**config.mk**
```make
export PLATFORM = asap7
export DESIGN_NAME = fft_magnitude_sequencer_flat
export DESIGN_NICKNAME = d
export VERILOG_FILES = /design/src/rtl/fft_magnitude_sequencer_if.sv /design/src/rtl/fft_magnitude_sequencer.sv /design/src/flat_wrapper.sv
export SDC_FILE = /design/constraint.sdc
export NUM_CORES = 1
export LEC_CHECK = 0
export BUFFER_PORTS_ARGS = -buffer_cell BUFx2_ASAP7_75t_R
export CAP_MARGIN = 25
export CORE_MARGIN = 1
export CORE_UTILIZATION = 53
export CORNER = TC
export CTS_CLUSTER_DIAMETER = 10
export CTS_CLUSTER_SIZE = 25
export DETAILED_ROUTE_END_ITERATION = 8
export PLACE_DENSITY_LB_ADDON = 0.25
export SYNTH_ARGS = -nofsm -noshare
export SYNTH_HDL_FRONTEND = slang
export SYNTH_SLANG_ARGS = --single-unit
```
**constraint.sdc**
```tcl
# times in ps, capacitances in fF
create_clock -name clk -period 660 [get_ports clk]
set_clock_uncertainty 20 [all_clocks]
set_input_delay 0 -clock clk [delete_from_list [all_inputs] [get_ports clk]]
set_output_delay 0 -clock clk [all_outputs]
set_load 2 [all_outputs]
```
**src/rtl/fft_magnitude_sequencer_if.sv**
```systemverilog
// Bundle of the sequencer's control, FFT-RAM read, magnitude-unit and spectrum-RAM write
// signals. The master modport is the sequencer; the slave modport is its surroundings
// (frame source, RAMs and the magnitude approximator).
interface fft_magnitude_sequencer_if #(
  parameter int unsigned DATA_WIDTH = 24,
  parameter int unsigned ADDR_WIDTH = 10
);
  // Control
  logic                    i_start;
  logic                    i_half_spectrum;
  logic                    i_pause;
  logic                    o_busy;
  logic                    o_done;
  // FFT result RAM read port
  logic                    o_fft_rd_en;
  logic [ADDR_WIDTH-1:0]   o_fft_rd_addr;
  logic [2*DATA_WIDTH-1:0] i_fft_rd_data;
  // Magnitude approximator
  logic                    o_mag_start;
  logic [2*DATA_WIDTH-1:0] o_mag_complex;
  logic [DATA_WIDTH-1:0]   i_mag_magnitude;
  logic                    i_mag_valid;
  // Spectrum RAM write port
  logic                    o_spec_wr_en;
  logic [ADDR_WIDTH-1:0]   o_spec_wr_addr;
  logic [DATA_WIDTH-1:0]   o_spec_wr_data;
  // Peak report
  logic [ADDR_WIDTH-1:0]   o_peak_bin;
  logic [DATA_WIDTH-1:0]   o_peak_mag;

  modport master (
    input  i_start, i_half_spectrum, i_pause, i_fft_rd_data, i_mag_magnitude, i_mag_valid,
    output o_busy, o_done, o_fft_rd_en, o_fft_rd_addr, o_mag_start, o_mag_complex,
           o_spec_wr_en, o_spec_wr_addr, o_spec_wr_data, o_peak_bin, o_peak_mag
  );

  modport slave (
    output i_start, i_half_spectrum, i_pause, i_fft_rd_data, i_mag_magnitude, i_mag_valid,
    input  o_busy, o_done, o_fft_rd_en, o_fft_rd_addr, o_mag_start, o_mag_complex,
           o_spec_wr_en, o_spec_wr_addr, o_spec_wr_data, o_peak_bin, o_peak_mag
  );
endinterface

```
**src/rtl/fft_magnitude_sequencer.sv**
```systemverilog
// Walks a finished FFT frame through the magnitude approximator: issues bin reads,
// forwards the RAM data as the magnitude operand, writes returned magnitudes to the
// spectrum RAM and keeps the running peak. Completion is counted in returned results,
// so the unit's latency never has to be known here.
module fft_magnitude_sequencer #(
  parameter int unsigned DATA_WIDTH  = 24,
  parameter int unsigned N_POINTS    = 1024,
  parameter int unsigned ADDR_WIDTH  = 10,
  parameter int unsigned MAG_LATENCY = 3
) (
  input logic                       clk,
  input logic                       reset,
  fft_magnitude_sequencer_if.master bus
);

  // One extra bit so a full-length bin count of N_POINTS fits.
  localparam int unsigned CntW = ADDR_WIDTH + 1;
  typedef logic [CntW-1:0] cnt_t;
  localparam cnt_t FullCount = cnt_t'(N_POINTS);
  localparam cnt_t HalfCount = cnt_t'(N_POINTS / 2);

  if (N_POINTS < 8 || (1 << ADDR_WIDTH) != N_POINTS || MAG_LATENCY == 0) begin : gen_bad_cfg
    $error("fft_magnitude_sequencer: N_POINTS must be 2**ADDR_WIDTH, >= 8, latency >= 1");
  end

  typedef enum logic [1:0] {StIdle, StRead, StDrain, StDone} state_e;

  state_e                state_q, state_d;
  cnt_t                  count_q, count_d;    // bins in this frame
  cnt_t                  rd_cnt_q, rd_cnt_d;  // next bin to read
  cnt_t                  wr_cnt_q, wr_cnt_d;  // next bin to write back
  logic [ADDR_WIDTH-1:0] peak_bin_q, peak_bin_d;
  logic [DATA_WIDTH-1:0] peak_mag_q, peak_mag_d;
  logic                  mag_start_q;

  logic rd_en;
  logic wr_en;
  logic busy;
  logic done;

  // Sequencing, writeback counting and peak tracking.
  always_comb begin
    state_d    = state_q;
    count_d    = count_q;
    rd_cnt_d   = rd_cnt_q;
    wr_cnt_d   = wr_cnt_q;
    peak_bin_d = peak_bin_q;
    peak_mag_d = peak_mag_q;
    rd_en      = 1'b0;
    wr_en      = 1'b0;
    busy       = 1'b0;
    done       = 1'b0;

    // Results are accepted in every active state; in idle they are stale and dropped.
    if (state_q != StIdle && bus.i_mag_valid) begin
      wr_en    = 1'b1;
      wr_cnt_d = wr_cnt_q + cnt_t'(1);
      // Strict compare so a tie keeps the earlier (lower) bin.
      if (bus.i_mag_magnitude > peak_mag_q) begin
        peak_mag_d = bus.i_mag_magnitude;
        peak_bin_d = wr_cnt_q[ADDR_WIDTH-1:0];
      end
    end

    unique case (state_q)
      StIdle: begin
        if (bus.i_start) begin
          count_d    = bus.i_half_spectrum ? HalfCount : FullCount;
          rd_cnt_d   = '0;
          wr_cnt_d   = '0;
          peak_bin_d = '0;
          peak_mag_d = '0;
          state_d    = StRead;
        end
      end
      StRead: begin
        busy = 1'b1;
        if (!bus.i_pause) begin
          rd_en    = 1'b1;
          rd_cnt_d = rd_cnt_q + cnt_t'(1);
          if (rd_cnt_q == count_q - cnt_t'(1)) begin
            state_d = StDrain;
          end
        end
      end
      StDrain: begin
        busy = 1'b1;
        // Look at the post-write count so done follows the last write directly.
        if (wr_cnt_d == count_q) begin
          state_d = StDone;
        end
      end
      StDone: begin
        done    = 1'b1;
        state_d = StIdle;
      end
      default: state_d = StIdle;
    endcase
  end

  // State registers; reset aborts any frame in progress without a done pulse.
  always_ff @(posedge clk) begin
    if (reset) begin
      state_q     <= StIdle;
      count_q     <= '0;
      rd_cnt_q    <= '0;
      wr_cnt_q    <= '0;
      peak_bin_q  <= '0;
      peak_mag_q  <= '0;
      mag_start_q <= 1'b0;
    end else begin
      state_q     <= state_d;
      count_q     <= count_d;
      rd_cnt_q    <= rd_cnt_d;
      wr_cnt_q    <= wr_cnt_d;
      peak_bin_q  <= peak_bin_d;
      peak_mag_q  <= peak_mag_d;
      mag_start_q <= rd_en;  // RAM data arrives one cycle after the read
    end
  end

  assign bus.o_busy         = busy;
  assign bus.o_done         = done;
  assign bus.o_fft_rd_en    = rd_en;
  assign bus.o_fft_rd_addr  = rd_cnt_q[ADDR_WIDTH-1:0];
  assign bus.o_mag_start    = mag_start_q;
  // Data paths are zeroed when not qualified so idle and reset outputs stay quiet.
  assign bus.o_mag_complex  = mag_start_q ? bus.i_fft_rd_data : '0;
  assign bus.o_spec_wr_en   = wr_en;
  assign bus.o_spec_wr_addr = wr_cnt_q[ADDR_WIDTH-1:0];
  assign bus.o_spec_wr_data = wr_en ? bus.i_mag_magnitude : '0;
  assign bus.o_peak_bin     = peak_bin_q;
  assign bus.o_peak_mag     = peak_mag_q;

endmodule

```
**src/flat_wrapper.sv**
```systemverilog
// flat-port wrapper written by rule: the top's interface ports become plain ports
module fft_magnitude_sequencer_flat 
#(
  parameter int unsigned DATA_WIDTH  = 24,
  parameter int unsigned N_POINTS    = 1024,
  parameter int unsigned ADDR_WIDTH  = 10,
  parameter int unsigned MAG_LATENCY = 3
)
  (clk, reset, bus_i_start, bus_i_half_spectrum, bus_i_pause, bus_i_fft_rd_data, bus_i_mag_magnitude, bus_i_mag_valid, bus_o_busy, bus_o_done, bus_o_fft_rd_en, bus_o_fft_rd_addr, bus_o_mag_start, bus_o_mag_complex, bus_o_spec_wr_en, bus_o_spec_wr_addr, bus_o_spec_wr_data, bus_o_peak_bin, bus_o_peak_mag);
  fft_magnitude_sequencer_if #(.DATA_WIDTH(DATA_WIDTH), .ADDR_WIDTH(ADDR_WIDTH)) bus_i ();
  input logic clk;
  input logic reset;
  input wire logic [$bits(bus_i.i_start)-1:0] bus_i_start;
  input wire logic [$bits(bus_i.i_half_spectrum)-1:0] bus_i_half_spectrum;
  input wire logic [$bits(bus_i.i_pause)-1:0] bus_i_pause;
  input wire logic [$bits(bus_i.i_fft_rd_data)-1:0] bus_i_fft_rd_data;
  input wire logic [$bits(bus_i.i_mag_magnitude)-1:0] bus_i_mag_magnitude;
  input wire logic [$bits(bus_i.i_mag_valid)-1:0] bus_i_mag_valid;
  output wire logic [$bits(bus_i.o_busy)-1:0] bus_o_busy;
  output wire logic [$bits(bus_i.o_done)-1:0] bus_o_done;
  output wire logic [$bits(bus_i.o_fft_rd_en)-1:0] bus_o_fft_rd_en;
  output wire logic [$bits(bus_i.o_fft_rd_addr)-1:0] bus_o_fft_rd_addr;
  output wire logic [$bits(bus_i.o_mag_start)-1:0] bus_o_mag_start;
  output wire logic [$bits(bus_i.o_mag_complex)-1:0] bus_o_mag_complex;
  output wire logic [$bits(bus_i.o_spec_wr_en)-1:0] bus_o_spec_wr_en;
  output wire logic [$bits(bus_i.o_spec_wr_addr)-1:0] bus_o_spec_wr_addr;
  output wire logic [$bits(bus_i.o_spec_wr_data)-1:0] bus_o_spec_wr_data;
  output wire logic [$bits(bus_i.o_peak_bin)-1:0] bus_o_peak_bin;
  output wire logic [$bits(bus_i.o_peak_mag)-1:0] bus_o_peak_mag;
  assign bus_i.i_start = bus_i_start;
  assign bus_i.i_half_spectrum = bus_i_half_spectrum;
  assign bus_i.i_pause = bus_i_pause;
  assign bus_i.i_fft_rd_data = bus_i_fft_rd_data;
  assign bus_i.i_mag_magnitude = bus_i_mag_magnitude;
  assign bus_i.i_mag_valid = bus_i_mag_valid;
  assign bus_o_busy = bus_i.o_busy;
  assign bus_o_done = bus_i.o_done;
  assign bus_o_fft_rd_en = bus_i.o_fft_rd_en;
  assign bus_o_fft_rd_addr = bus_i.o_fft_rd_addr;
  assign bus_o_mag_start = bus_i.o_mag_start;
  assign bus_o_mag_complex = bus_i.o_mag_complex;
  assign bus_o_spec_wr_en = bus_i.o_spec_wr_en;
  assign bus_o_spec_wr_addr = bus_i.o_spec_wr_addr;
  assign bus_o_spec_wr_data = bus_i.o_spec_wr_data;
  assign bus_o_peak_bin = bus_i.o_peak_bin;
  assign bus_o_peak_mag = bus_i.o_peak_mag;
  fft_magnitude_sequencer #(.DATA_WIDTH(DATA_WIDTH), .N_POINTS(N_POINTS), .ADDR_WIDTH(ADDR_WIDTH), .MAG_LATENCY(MAG_LATENCY)) u_core (.clk(clk), .reset(reset), .bus(bus_i));
endmodule
```
# Word level (Yosys, flattened, before mapping)
# Index checks and enable logic that the tools add are counted.
[totals]
ff_bits = 70
wordCells = 55
[classes]
n_addsub = 3
magnitude_cmp = 1
muxes = 27
reduce_logical = 8
n_eq_ne = 9
[op_table]
columns = ["operator", "n"]
rows = [
  ["$mux 24", 5],
  ["$mux 11", 6],
  ["$mux 48", 1],
  ["$mux 10", 4],
  ["$gt 24x24->1", 1],
  ["$add 11x1->11 const B", 2],
  ["$eq 11x11->1", 2],
  ["$pmux 11 s2", 1],
  ["$sub 11x1->11 const B", 1],
  ["$mux 2", 4],
  ["$pmux 2 s4", 1],
  ["$mux 1", 5],
  ["$eq 2x2->1 const B", 2],
  ["$ne 2x1->1 const B", 2],
  ["$ne 2x2->1 const B", 2],
  ["$reduce_and 4->1", 1],
  ["$reduce_bool 2->1", 2],
  ["$reduce_and 3->1", 1],
  ["$eq 2x1->1 const B", 1],
  ["$logic_not 2->1", 1],
  ["$reduce_and 2->1", 1],
  ["$reduce_or 2->1", 1],
  ["$logic_and 1x1->1", 1],
]

# Longest topological paths before layout
# Gate-level depths: netlist (run 1).
[logic_depth]
word_depth = 6
ltp_mapped = 10
ltp_nobuf = 7

# Worst setup path after synthesis (run 1)
# No wires, ideal clock.
[synth_timing]
path_type = "register -> register"
startpoint = "register u_core.state_q[1]"
endpoint = "register u_core.state_q[0]"
required_time_ps = 618.8
setup_time_ps = 21.2
stages_incl_launch_ff = 10
path_slack_ps = 255.8
arrival_time_ps = 363.0
cell_sequence = "DFFHQNx1 -> AND2x4 -> OR5x1 -> BUFx3 -> OR4x1 -> BUFx6f -> OR4x1 -> AO222x2 -> OR5x1 -> AOI211x1"
[synth_via]
elab_chain_len = 6
[synth_lines]
columns = ["item", "line_no", "source"]
rows = [
  ["start, declared", "fft_magnitude_sequencer.sv:28", "state_e state_q, state_d;"],
  ["start signal, assigned", "fft_magnitude_sequencer.sv:104", "state_q <= StIdle;"],
  ["start signal, assigned", "fft_magnitude_sequencer.sv:112", "state_q <= state_d;"],
  ["$reduce_bool 2->1", "fft_magnitude_sequencer.sv:55", "if (state_q != StIdle && bus.i_mag_valid) begin"],
  ["$logic_and 1x1->1", "fft_magnitude_sequencer.sv:55", ""],
  ["$mux 11", "fft_magnitude_sequencer.sv:55", ""],
  ["$eq 11x11->1", "fft_magnitude_sequencer.sv:89", "if (wr_cnt_d == count_q) begin"],
  ["$ne 2x1->1 (no line)", "--", ""],
  ["$reduce_and 4->1 (no line)", "--", ""],
]
# Parallel ways exist; a longest one is shown, timed or not.
# A chain may end at the register's enable or synchronous reset.

# Worst setup path in the final report (run 1)
[layout_timing]
startpoint = "register u_core.peak_mag_q[19] (netlist: u_core.bus.o_peak_mag[19])"
endpoint = "register u_core.peak_mag_q[20] (netlist: u_core.bus.o_peak_mag[20])"
[layout_via]
elab_chain_len = 5
[layout_lines]
columns = ["item", "line_no", "source"]
rows = [
  ["start, declared", "fft_magnitude_sequencer.sv:33", "logic [DATA_WIDTH-1:0] peak_mag_q, peak_mag_d;"],
  ["start signal, assigned", "fft_magnitude_sequencer.sv:117", "peak_mag_q <= peak_mag_d;"],
  ["$gt 24x24->1 *", "fft_magnitude_sequencer.sv:59", "if (bus.i_mag_magnitude > peak_mag_q) begin"],
  ["$mux 24 *", "fft_magnitude_sequencer.sv:59", ""],
  ["$mux 24 *", "fft_magnitude_sequencer.sv:55", ""],
  ["$mux 24", "fft_magnitude_sequencer.sv:67", "if (bus.i_start) begin"],
  ["$mux 24 *", "fft_magnitude_sequencer.sv:65", "unique case (state_q)"],
]
# Mark *: on every way between the ends. The rest lies on a longest branch, timed or not.

==> results of run 1 <==
==> per-layer routing <==
layer / track usage, % / share of wire (%)
M2: 25.0 / 35
M3: 23.0 / 45
M4: 5.08 / 14
M5: 3.90 / 5.5
M6: 0 / 0
M7: 0 / 0
==> worst paths after layout <==
path              slack (ps)                                    to                                 start
hold / removal            11  u_core.bus.o_peak_mag[10]$_SDFF_PP0_               bus_i_mag_magnitude[10]
setup reg to reg         180  u_core.bus.o_peak_mag[20]$_SDFF_PP0_  u_core.bus.o_peak_mag[19]$_SDFF_PP0_
setup / recovery         180  u_core.bus.o_peak_mag[20]$_SDFF_PP0_  u_core.bus.o_peak_mag[19]$_SDFF_PP0_
hold reg to reg           52       u_core.rd_cnt_q[5]$_SDFFE_PP0P_       u_core.rd_cnt_q[5]$_SDFFE_PP0P_
==> worst reg2reg max path, stage delays in order (launching register included) <==
cell and delay, ps:
DFFHQNx1 72, XOR2x2 36, OA211x2 40, NAND3x1 32, OA31x2 37, OA31x2 99
BUFx6f 63, AND2x2 32, BUFx2 17, OA21x2 20
==> sequential cells by signal (all words and copies together) (netlist names) <==
signal / flops
u_core.wr_cnt_q: 11
u_core.count_q: 2
u_core.bus.o_mag_start: 1
u_core.bus.o_peak_mag: 24
u_core.state_q: 2
u_core.rd_cnt_q: 11
u_core.bus.o_peak_bin: 10
==> power by group <==
group	internal (uW)	leakage [uW]	total (uW)	switching, uW
logic	34.3	0.0708	61.5	27.2
clock network	43.6	0.00212	84.5	40.9
registers	112	0.0134	115	2.80
==> cell families (layout without fill, tap and decap cells) <==
kind of cell | Yosys count | in the layout | share of synthesized area, %
compound gates | 78 | 78 | 15.6
xor+xnor | 29 | 29 | 7.90
fa+ha+maj | 2 | 2 | 0.446
buf+inv | 117 | 392 | 11.3
flops | 61 | 61 | 30.2
simple gates | 225 | 225 | 34.5
==> placed cells by master, fill, tap and decap left out, types with 7 or more instances in the layout <==
cell type  Yosys  final
OR2x2          7      7
NOR2x1        30     30
NAND2x1       27     27
AND4x1         7      7
DFFHQNx1      61     61
INVx1         69     69
AND2x2       109    109
BUFx2         45    314
XNOR2x2        8      8
OA211x2       20     20
AND3x1        16     16
OA21x2        26     26
OR4x1          7      7
XOR2x2        21     21
OR3x1         11     11
==> stage by stage <==
stage	instances	setup slack, ps
finish	863	180
global placement	751	214
global route	863	166
detailed placement	751	207
floorplan	512	256
CTS	861	188
==> final cells by class <==
type,instances,area [um2],share of cell area (%)
sequential,61,17.8,21.8
clock buffer,15,1.66,2.04
inverter,69,3.02,3.70
multi-input combinational,334,34.4,42.1
timing repair buffer,307,22.5,27.5
clock inverter,1,0.0729,0.0893
tap,76,2.22,2.72
==> results by group, run 1 <==
Clocking
  – Hold Buf Count CTS: 94
  – Post-CTS setup buffer count: 0
  – Num CTS Buffers: 9
  – CTS tree: built
  – Clk slew on worst S/H paths: 31 ps
  – Clock Path Buffers: 2
  – H-tree Lvls: 3
  – Post_cts resized: 0
  – Root Buffer: BUFx2
  – Clock Latency Late Sink: 64 ps
  – CTS Sinks: 61

Die
  – Starting density of the core: 54.7%
  – Die width: 12.5 um
  – Io pins: 209
  – Die area: 157 um2
  – Core area: 107 um2
  – Die span in y: 12.5 um
  – Core Rows: 38

Timing
  – Actual slew at the worst max-slew pin: 266 ps
  – Unrepaired setup endpoints after global routing: false
  – Fin. max-slew vios: 0
  – Slew HR: 16.9%
  – Period minus WS final: 480 ps
  – Final Hold Fails: 0
  – Period utilization: 72.7%
  – Maximum clock frequency: 2080 MHz
  – Final setup viols: 0
  – Final hold slack: 11.0 ps
  – TNS Setup: 0 ps

Critical path
  – Worst setup EP type: register
  – Slowest-stage cell, CP: OA31x2
  – Crit start category: register
  – Delay-heaviest family, CP: compound AO/OA/AOI/OAI gates
  – Worst EP arrival: 511 ps
  – CP Buf/Inv Count: 2
  – Critical path type: register to register
  – CP Cell Sequence: XOR2x2, OA211x2, NAND3x1, OA31x2, OA31x2, BUFx6f, AND2x2, BUFx2, OA21x2
  – Critical Path Most Common Cell: OA31x2
  – Critical Path RT: 691 ps
  – Worst path depth: 9
  – Slowest stage delay, CP: 99 ps
  – R2R cell count: 9
  – Worst Path Max Fanout: 39

Final layout
  – Fraction of layout cells with a size suffix above 1: 66.2%
  – Layout area overhead: 38.7%
  – Final nets: 860
  – Design Area, Final: 81.6 um2
  – Fillers: 519
  – Post-layout util: 75.9%
  – Antenna diodes: 0

Logic synthesis
  – Most common cell in the netlist: AND2x2
  – Seq cells post-synth: 61
  – Net Count, Synth: 590
  – Seq/Total Area, Yosys: 30.2%
  – Post-synth top area share: 30.2%
  – Mapped Avg Cell Area: 0.115 um2
  – Mapped cell area: 58.8 um2
  – Synthesis Warnings: 1
  – Synth cell types: 31
  – Post-Syn Instances: 512
  – Post-synth ARST share: 0%
  – Dominant cells by area after synthesis: DFFHQNx1 (30%), AND2x2 (16%), XOR2x2 (5.7%)
  – Synth area leader: DFFHQNx1
  – Ys flop type: DFFHQNx1
  – Most frequent cells after synthesis: AND2x2 (109), INVx1 (69), DFFHQNx1 (61)

Route
  – Via-to-Cell Ratio: 6.15
  – Routed WL per cell: 1.77 um
  – Detailed-router iteration count before antenna repair: 3
  – M2 WL: 538 um
  – Routed M4 length: 215 um
  – Total wire length: 1530 um
  – Vias: 5306
  – M3 WL: 689 um
  – ANT nets after route: 0
  – DRC errors left: 0
  – Detailed router's first-iteration violation count: 67

Power and ir drop
  – VDD IR max: 1530 uV
  – Leakage: 0.0863 uW
  – PwrDens: 3200 nW/um2
  – Total power: 261 uW

Placement
  – Placer congestion estimate: 0.557
  – Area after DPL: 72.9 um2
  – Post-detail-place hpwl: 1100 um
  – Port bufs: 208

Global routing
  – Largest net degree at the start of global routing: 50
  – All-Layer GR Usage: 11.6%
  – Global-route wire length before repair: 2350 um
  – Vias in the first global route: 5110
  – GRT overflow: 0

Status
  – Status: completed

Hold path
  – Class of the worst hold path: input port to register
  – Hold depth: 6

Flow run
  – Maxcap violations: 0
(Power assumes the default switching activity.)
==> inputs of run 2 (changes only) <==
- CORE_UTILIZATION: 53 -> 45
- clock period: 660 -> 407 ps (I/O delays scaled with it)
==> results by group, run 2 (synthesized netlist as in run 1, its figures left out) <==
Clocking
  – Clk slew on worst S/H paths: 23 ps
  – Clock Path Buffers: 2
  – Root Buffer: BUFx4
  – H-tree Lvls: 3
  – Clock Latency Late Sink: 63 ps
  – CTS tree: built
  – CTS Sinks: 61
  – Num CTS Buffers: 9
  – Post_cts resized: 0

Die
  – Die span in y: 13.4 um
  – Die area: 180 um2
  – Starting density of the core: 45.5%
  – Core Rows: 42
  – Core area: 129 um2
  – Die width: 13.4 um
  – Io pins: 209

Route
  – Total wire length: 1500 um
  – Routed WL per cell: 1.70 um
  – Detailed router's first-iteration violation count: 75
  – Detailed-router iteration count before antenna repair: 4
  – ANT nets after route: 0
  – Via-to-Cell Ratio: 6.05
  – Vias: 5347
  – DRC errors left: 0

Global routing
  – Largest net degree at the start of global routing: 50
  – Global-route wire length before repair: 2400 um
  – All-Layer GR Usage: 10.3%
  – GRT overflow: 0
  – Vias in the first global route: 5413

Hold path
  – Hold Crit Start: bus_i_start
  – WHS Endpoint: u_core.rd_cnt_q[0]$_SDFFE_PP0P_
  – Hold depth: 6
  – Class of the worst hold path: input port to register

Timing
  – Maximum clock frequency: 2530 MHz
  – Final setup viols: 0
  – Final Hold Fails: 0
  – Period minus WS final: 395 ps
  – Period utilization: 97.1%
  – TNS Setup: 0 ps
  – Fin. max-slew vios: 0
  – Slew HR: 70.4%
  – Actual slew at the worst max-slew pin: 94.8 ps
  – Unrepaired setup endpoints after global routing: false

Power and ir drop
  – Sequential Power Share: 42.0%
  – VDD IR max: 2440 uV
  – Switching power: 124 uW
  – PwrDens: 5320 nW/um2
  – Int Power: 320 uW
  – Switching Share: 27.9%
  – Logic pwr share: 22.8%
  – Clock share of power: 35.2%
  – Leakage: 0.0900 uW

Final layout
  – Post-layout util: 64.6%
  – Antenna diodes: 0
  – Layout area overhead: 41.8%
  – Commonest non-fill, non-tap cell in the layout: BUFx2
  – Commonest cells after routing, fill and taps aside: BUFx2 (300), AND2x2 (109), INVx1 (69), DFFHQNx1 (61), NOR2x1 (30)
  – Max reg flops: 24
  – Fraction of layout cells with a size suffix above 1: 66.8%
  – Final nets: 873

Critical path
  – FF-to-FF setup slack: 12 ps
  – Worst setup EP type: register
  – Critical Path Most Common Cell: OA31x2
  – Critical path type: register to register
  – CP Cell Sequence: XOR2x2, OA211x2, NAND3x1, OA31x2, OA31x2, BUFx6f, AND2x2, BUFx2, OA21x2
  – R2R cell count: 9
  – Slowest stage delay, CP: 67 ps
  – Reg-to-reg endpoint: u_core.bus.o_peak_mag[23]$_SDFF_PP0_
  – Worst EP arrival: 427 ps
  – Worst Path Max Fanout: 21
  – Critical Path RT: 439 ps
  – Slowest-stage cell, CP: DFFHQNx1
  – Worst flop-to-flop path startpoint: u_core.bus.o_peak_mag[18]$_SDFF_PP0_
  – Crit start category: register

Placement
  – Post-detail-place hpwl: 1140 um
  – Port bufs: 208
  – Placer congestion estimate: 0.671

Flow run
  – Maxcap violations: 0

Status
  – Status: completed
==> run 2: cell types whose count changed in the layout (fill, tap and decap cells not counted), sizes merged <==
cell and delta:
BUF +9, INV +4
==> run 2: per-layer routing <==
layer  wire length, um  up-vias  global-route usage [%]
M5                 114        0                    4.66
M7                   0        -                       0
M3                 705      367                    20.2
M6                   0        0                       0
M1                   -     2189                       -
M4                 159      161                    5.08
M2                 524     2630                    20.5
==> run 2: layout make-up <==
cell class / count / area, um2
inverter: 69 / 3.02
clock buffer: 11 / 1.56
timing repair buffer: 320 / 23.8
clock inverter: 5 / 0.467
fill: 698 / 45.8
tap: 84 / 2.45
multi-input combinational: 334 / 34.4
sequential: 61 / 17.8
==> run 2: how the worst max path moves through the flow <==
stage,start,end,slack [ps],cells after the start
global placement,u_core.bus.o_peak_mag[18]$_SDFF_PP0_,u_core.bus.o_peak_mag[23]$_SDFF_PP0_,31,8
CTS,u_core.bus.o_peak_mag[18]$_SDFF_PP0_,u_core.bus.o_peak_mag[23]$_SDFF_PP0_,12,9
finish,u_core.bus.o_peak_mag[18]$_SDFF_PP0_,u_core.bus.o_peak_mag[23]$_SDFF_PP0_,12,9
global route,u_core.bus.o_peak_mag[18]$_SDFF_PP0_,u_core.bus.o_peak_mag[23]$_SDFF_PP0_,3,9
floorplan,u_core.state_q[1]$_SDFFE_PP0P_,u_core.state_q[0]$_SDFFE_PP0P_,3,9
detailed placement,u_core.bus.o_peak_mag[18]$_SDFF_PP0_,u_core.bus.o_peak_mag[23]$_SDFF_PP0_,26,8
==> run 2: repair_timing <==
item	CTS	global route
hold buffers	91	1
endpoints found under the hold margin	34	1
setup buffers	0	0
==> run 2: stage by stage <==
stage	cells	cell area (um2)	total power, uW	setup slack, ps	hold WS (ps)
detailed placement	776	74.7	281	26.3	8.07
floorplan	512	58.8	250	2.85	-12.9
global route	884	83.5	456	3.08	3.86
global placement	776	74.7	280	30.9	7.61
finish	884	83.5	444	11.7	5.12
CTS	883	83.4	447	11.9	0.252
==> run 2: critical path: cells and delay by family, from the launching register on <==
| family | cells | cell delay [ps] |
|---|---|---|
| simple gates | 2 | 55 |
| compound gates | 4 | 149 |
| xor+xnor | 1 | 34 |
| buf+inv | 2 | 56 |
| flops | 1 | 67 |
==> run 2: power groups by stage <==
stage	clock (uW)	sequential (uW)	combinational, uW
floorplan	0	193	56.3
global placement	0	194	86.6
detailed placement	0	194	87.6
CTS	159	186	101
global route	164	186	106
finish	156	186	101
==> inputs of run 3 (changes only) <==
- CTS_BUF_LIST: default -> BUFx8_ASAP7_75t_R BUFx16f_ASAP7_75t_R
==> results by group, run 3 (synthesized netlist as in run 1, its figures left out) <==
Status
  – Status: completed

Timing
  – TNS Setup: 0 ps
  – Final hold slack: 2.13 ps
  – Slew HR: 70.3%
  – Final Hold Fails: 0
  – Unrepaired setup endpoints after global routing: false
  – Maximum clock frequency: 2580 MHz
  – Actual slew at the worst max-slew pin: 95.1 ps
  – Period minus WS final: 387 ps
  – Fin. max-slew vios: 0
  – Worst Setup Slack, final: 20.0 ps
  – Final setup viols: 0
  – Period utilization: 95.1%

Route
  – DRC errors left: 0
  – ANT nets after route: 0
  – Total wire length: 1490 um
  – Via-to-Cell Ratio: 6.10
  – Detailed router's first-iteration violation count: 70
  – Vias: 5221
  – Routed WL per cell: 1.74 um
  – Detailed-router iteration count before antenna repair: 3

Final layout
  – Multi-input gate area: 34.4 um2
  – Sequential cell area: 17.8 um2
  – Commonest non-fill, non-tap cell in the layout: BUFx2
  – Fraction of layout cells with a size suffix above 1: 65.5%
  – Final nets: 845
  – Post-layout util: 63.3%
  – Fillers: 691
  – Layout area overhead: 39.0%
  – Commonest cells after routing, fill and taps aside: BUFx2 (272), AND2x2 (109), INVx1 (69), DFFHQNx1 (61), NOR2x1 (30)
  – Antenna diodes: 0
  – Max reg flops: 24

Placement
  – Placer congestion estimate: 0.671
  – Post-detail-place hpwl: 1140 um
  – Post-Place Setup Slack: 26.3 ps
  – Port bufs: 208

Power and ir drop
  – PwrDens: 5670 nW/um2
  – VDD IR max: 2510 uV
  – Leakage: 0.0875 uW
  – Total power: 464 uW

Clocking
  – Clk slew on worst S/H paths: 16 ps
  – Num CTS Buffers: 9
  – CTS tree: built
  – Root Buffer: BUFx8
  – Post-CTS setup buffer count: 0
  – H-tree Lvls: 3
  – Clock Path Buffers: 2
  – Clock Latency Late Sink: 55 ps
  – CTS Sinks: 61

Die
  – Core Rows: 42
  – Die area: 180 um2
  – Die span in y: 13.4 um
  – Core area: 129 um2
  – Starting density of the core: 45.5%
  – Die width: 13.4 um
  – Io pins: 209

Flow run
  – Maxcap violations: 0

Hold path
  – Class of the worst hold path: input port to register

Critical path
  – Worst EP arrival: 412 ps
  – Crit start category: register
  – Critical path type: register to register
  – Critical Path RT: 432 ps
  – Worst Path Max Fanout: 5
  – Worst setup EP type: register

Global routing
  – Global-route wire length before repair: 2370 um
  – All-Layer GR Usage: 10.2%
  – Largest net degree at the start of global routing: 50
  – GRT overflow: 0
  – Vias in the first global route: 5288
==> run 3: cell types whose count changed in the layout (fill, tap and decap cells not counted) <==
cell and delta:
BUFx2 -28, BUFx4 -9, BUFx8 +9, BUFx10 -1, BUFx16f +1, BUFx24 -1, INVx2 +1
==> run 3: report_power, final <==
part           switching (uW)  leakage [uW]  total [uW]  internal [uW]
Sequential               3.73        0.0134         188            184
Clock                    78.9       0.00327         178           98.9
Combinational            44.0        0.0708        97.9           53.8
==> run 3: path summary, 6_finish.rpt <==
| check | from | to | slack, ps | depth (start not counted) |
|---|---|---|---|---|
| worst max-delay path | u_core.state_q[1]$_SDFFE_PP0P_ | u_core.state_q[0]$_SDFFE_PP0P_ | 20 | 8 |
| worst min-delay path | reset | u_core.state_q[1]$_SDFFE_PP0P_ | 2 | 5 |
| worst max register to register | u_core.state_q[1]$_SDFFE_PP0P_ | u_core.state_q[0]$_SDFFE_PP0P_ | 20 | 8 |
| worst min register to register | u_core.rd_cnt_q[4]$_SDFFE_PP0P_ | u_core.rd_cnt_q[5]$_SDFFE_PP0P_ | 53 | 2 |
==> run 3: layout make-up <==
type / count / share of cell area [%]
clock buffers: 10 / 2.32
multi-input cells: 334 / 42.0
clock inverters: 6 / 0.642
inverters: 69 / 3.69
flip-flops and latches: 61 / 21.7
well taps: 84 / 2.99
repair buffers: 292 / 26.6
==> run 3: repair_timing <==
item,in CTS,in global routing
hold buffers,64,0
resized for setup,0,0
endpoints found under the hold margin,31,0
==> run 3: layer usage <==
| layer | vias to the layer above | track usage, % | wire, um |
|---|---|---|---|
| M1 | 2133 | - | - |
| M2 | 2563 | 20.2 | 518 |
| M3 | 360 | 20.0 | 704 |
| M4 | 165 | 4.93 | 153 |
| M5 | 0 | 4.90 | 116 |
| M6 | 0 | 0 | 0 |
| M7 | - | 0 | 0 |
==> run 3: stage by stage <==
step | cell area (um2) | std cells
global route | 81.8 | 856
global placement | 74.7 | 776
detailed placement | 74.7 | 776
finish | 81.8 | 856
floorplan | 58.8 | 512
CTS | 81.8 | 856
==> run 3: critical path, cell delays in order, from the launching register on <==
cell	delay, ps
DFFHQNx1	56
AND2x4	26
OR5x1	60
OR3x1	42
OR5x1	65
AND3x1	26
OR5x1	46
AOI211x1	15
BUFx2	21
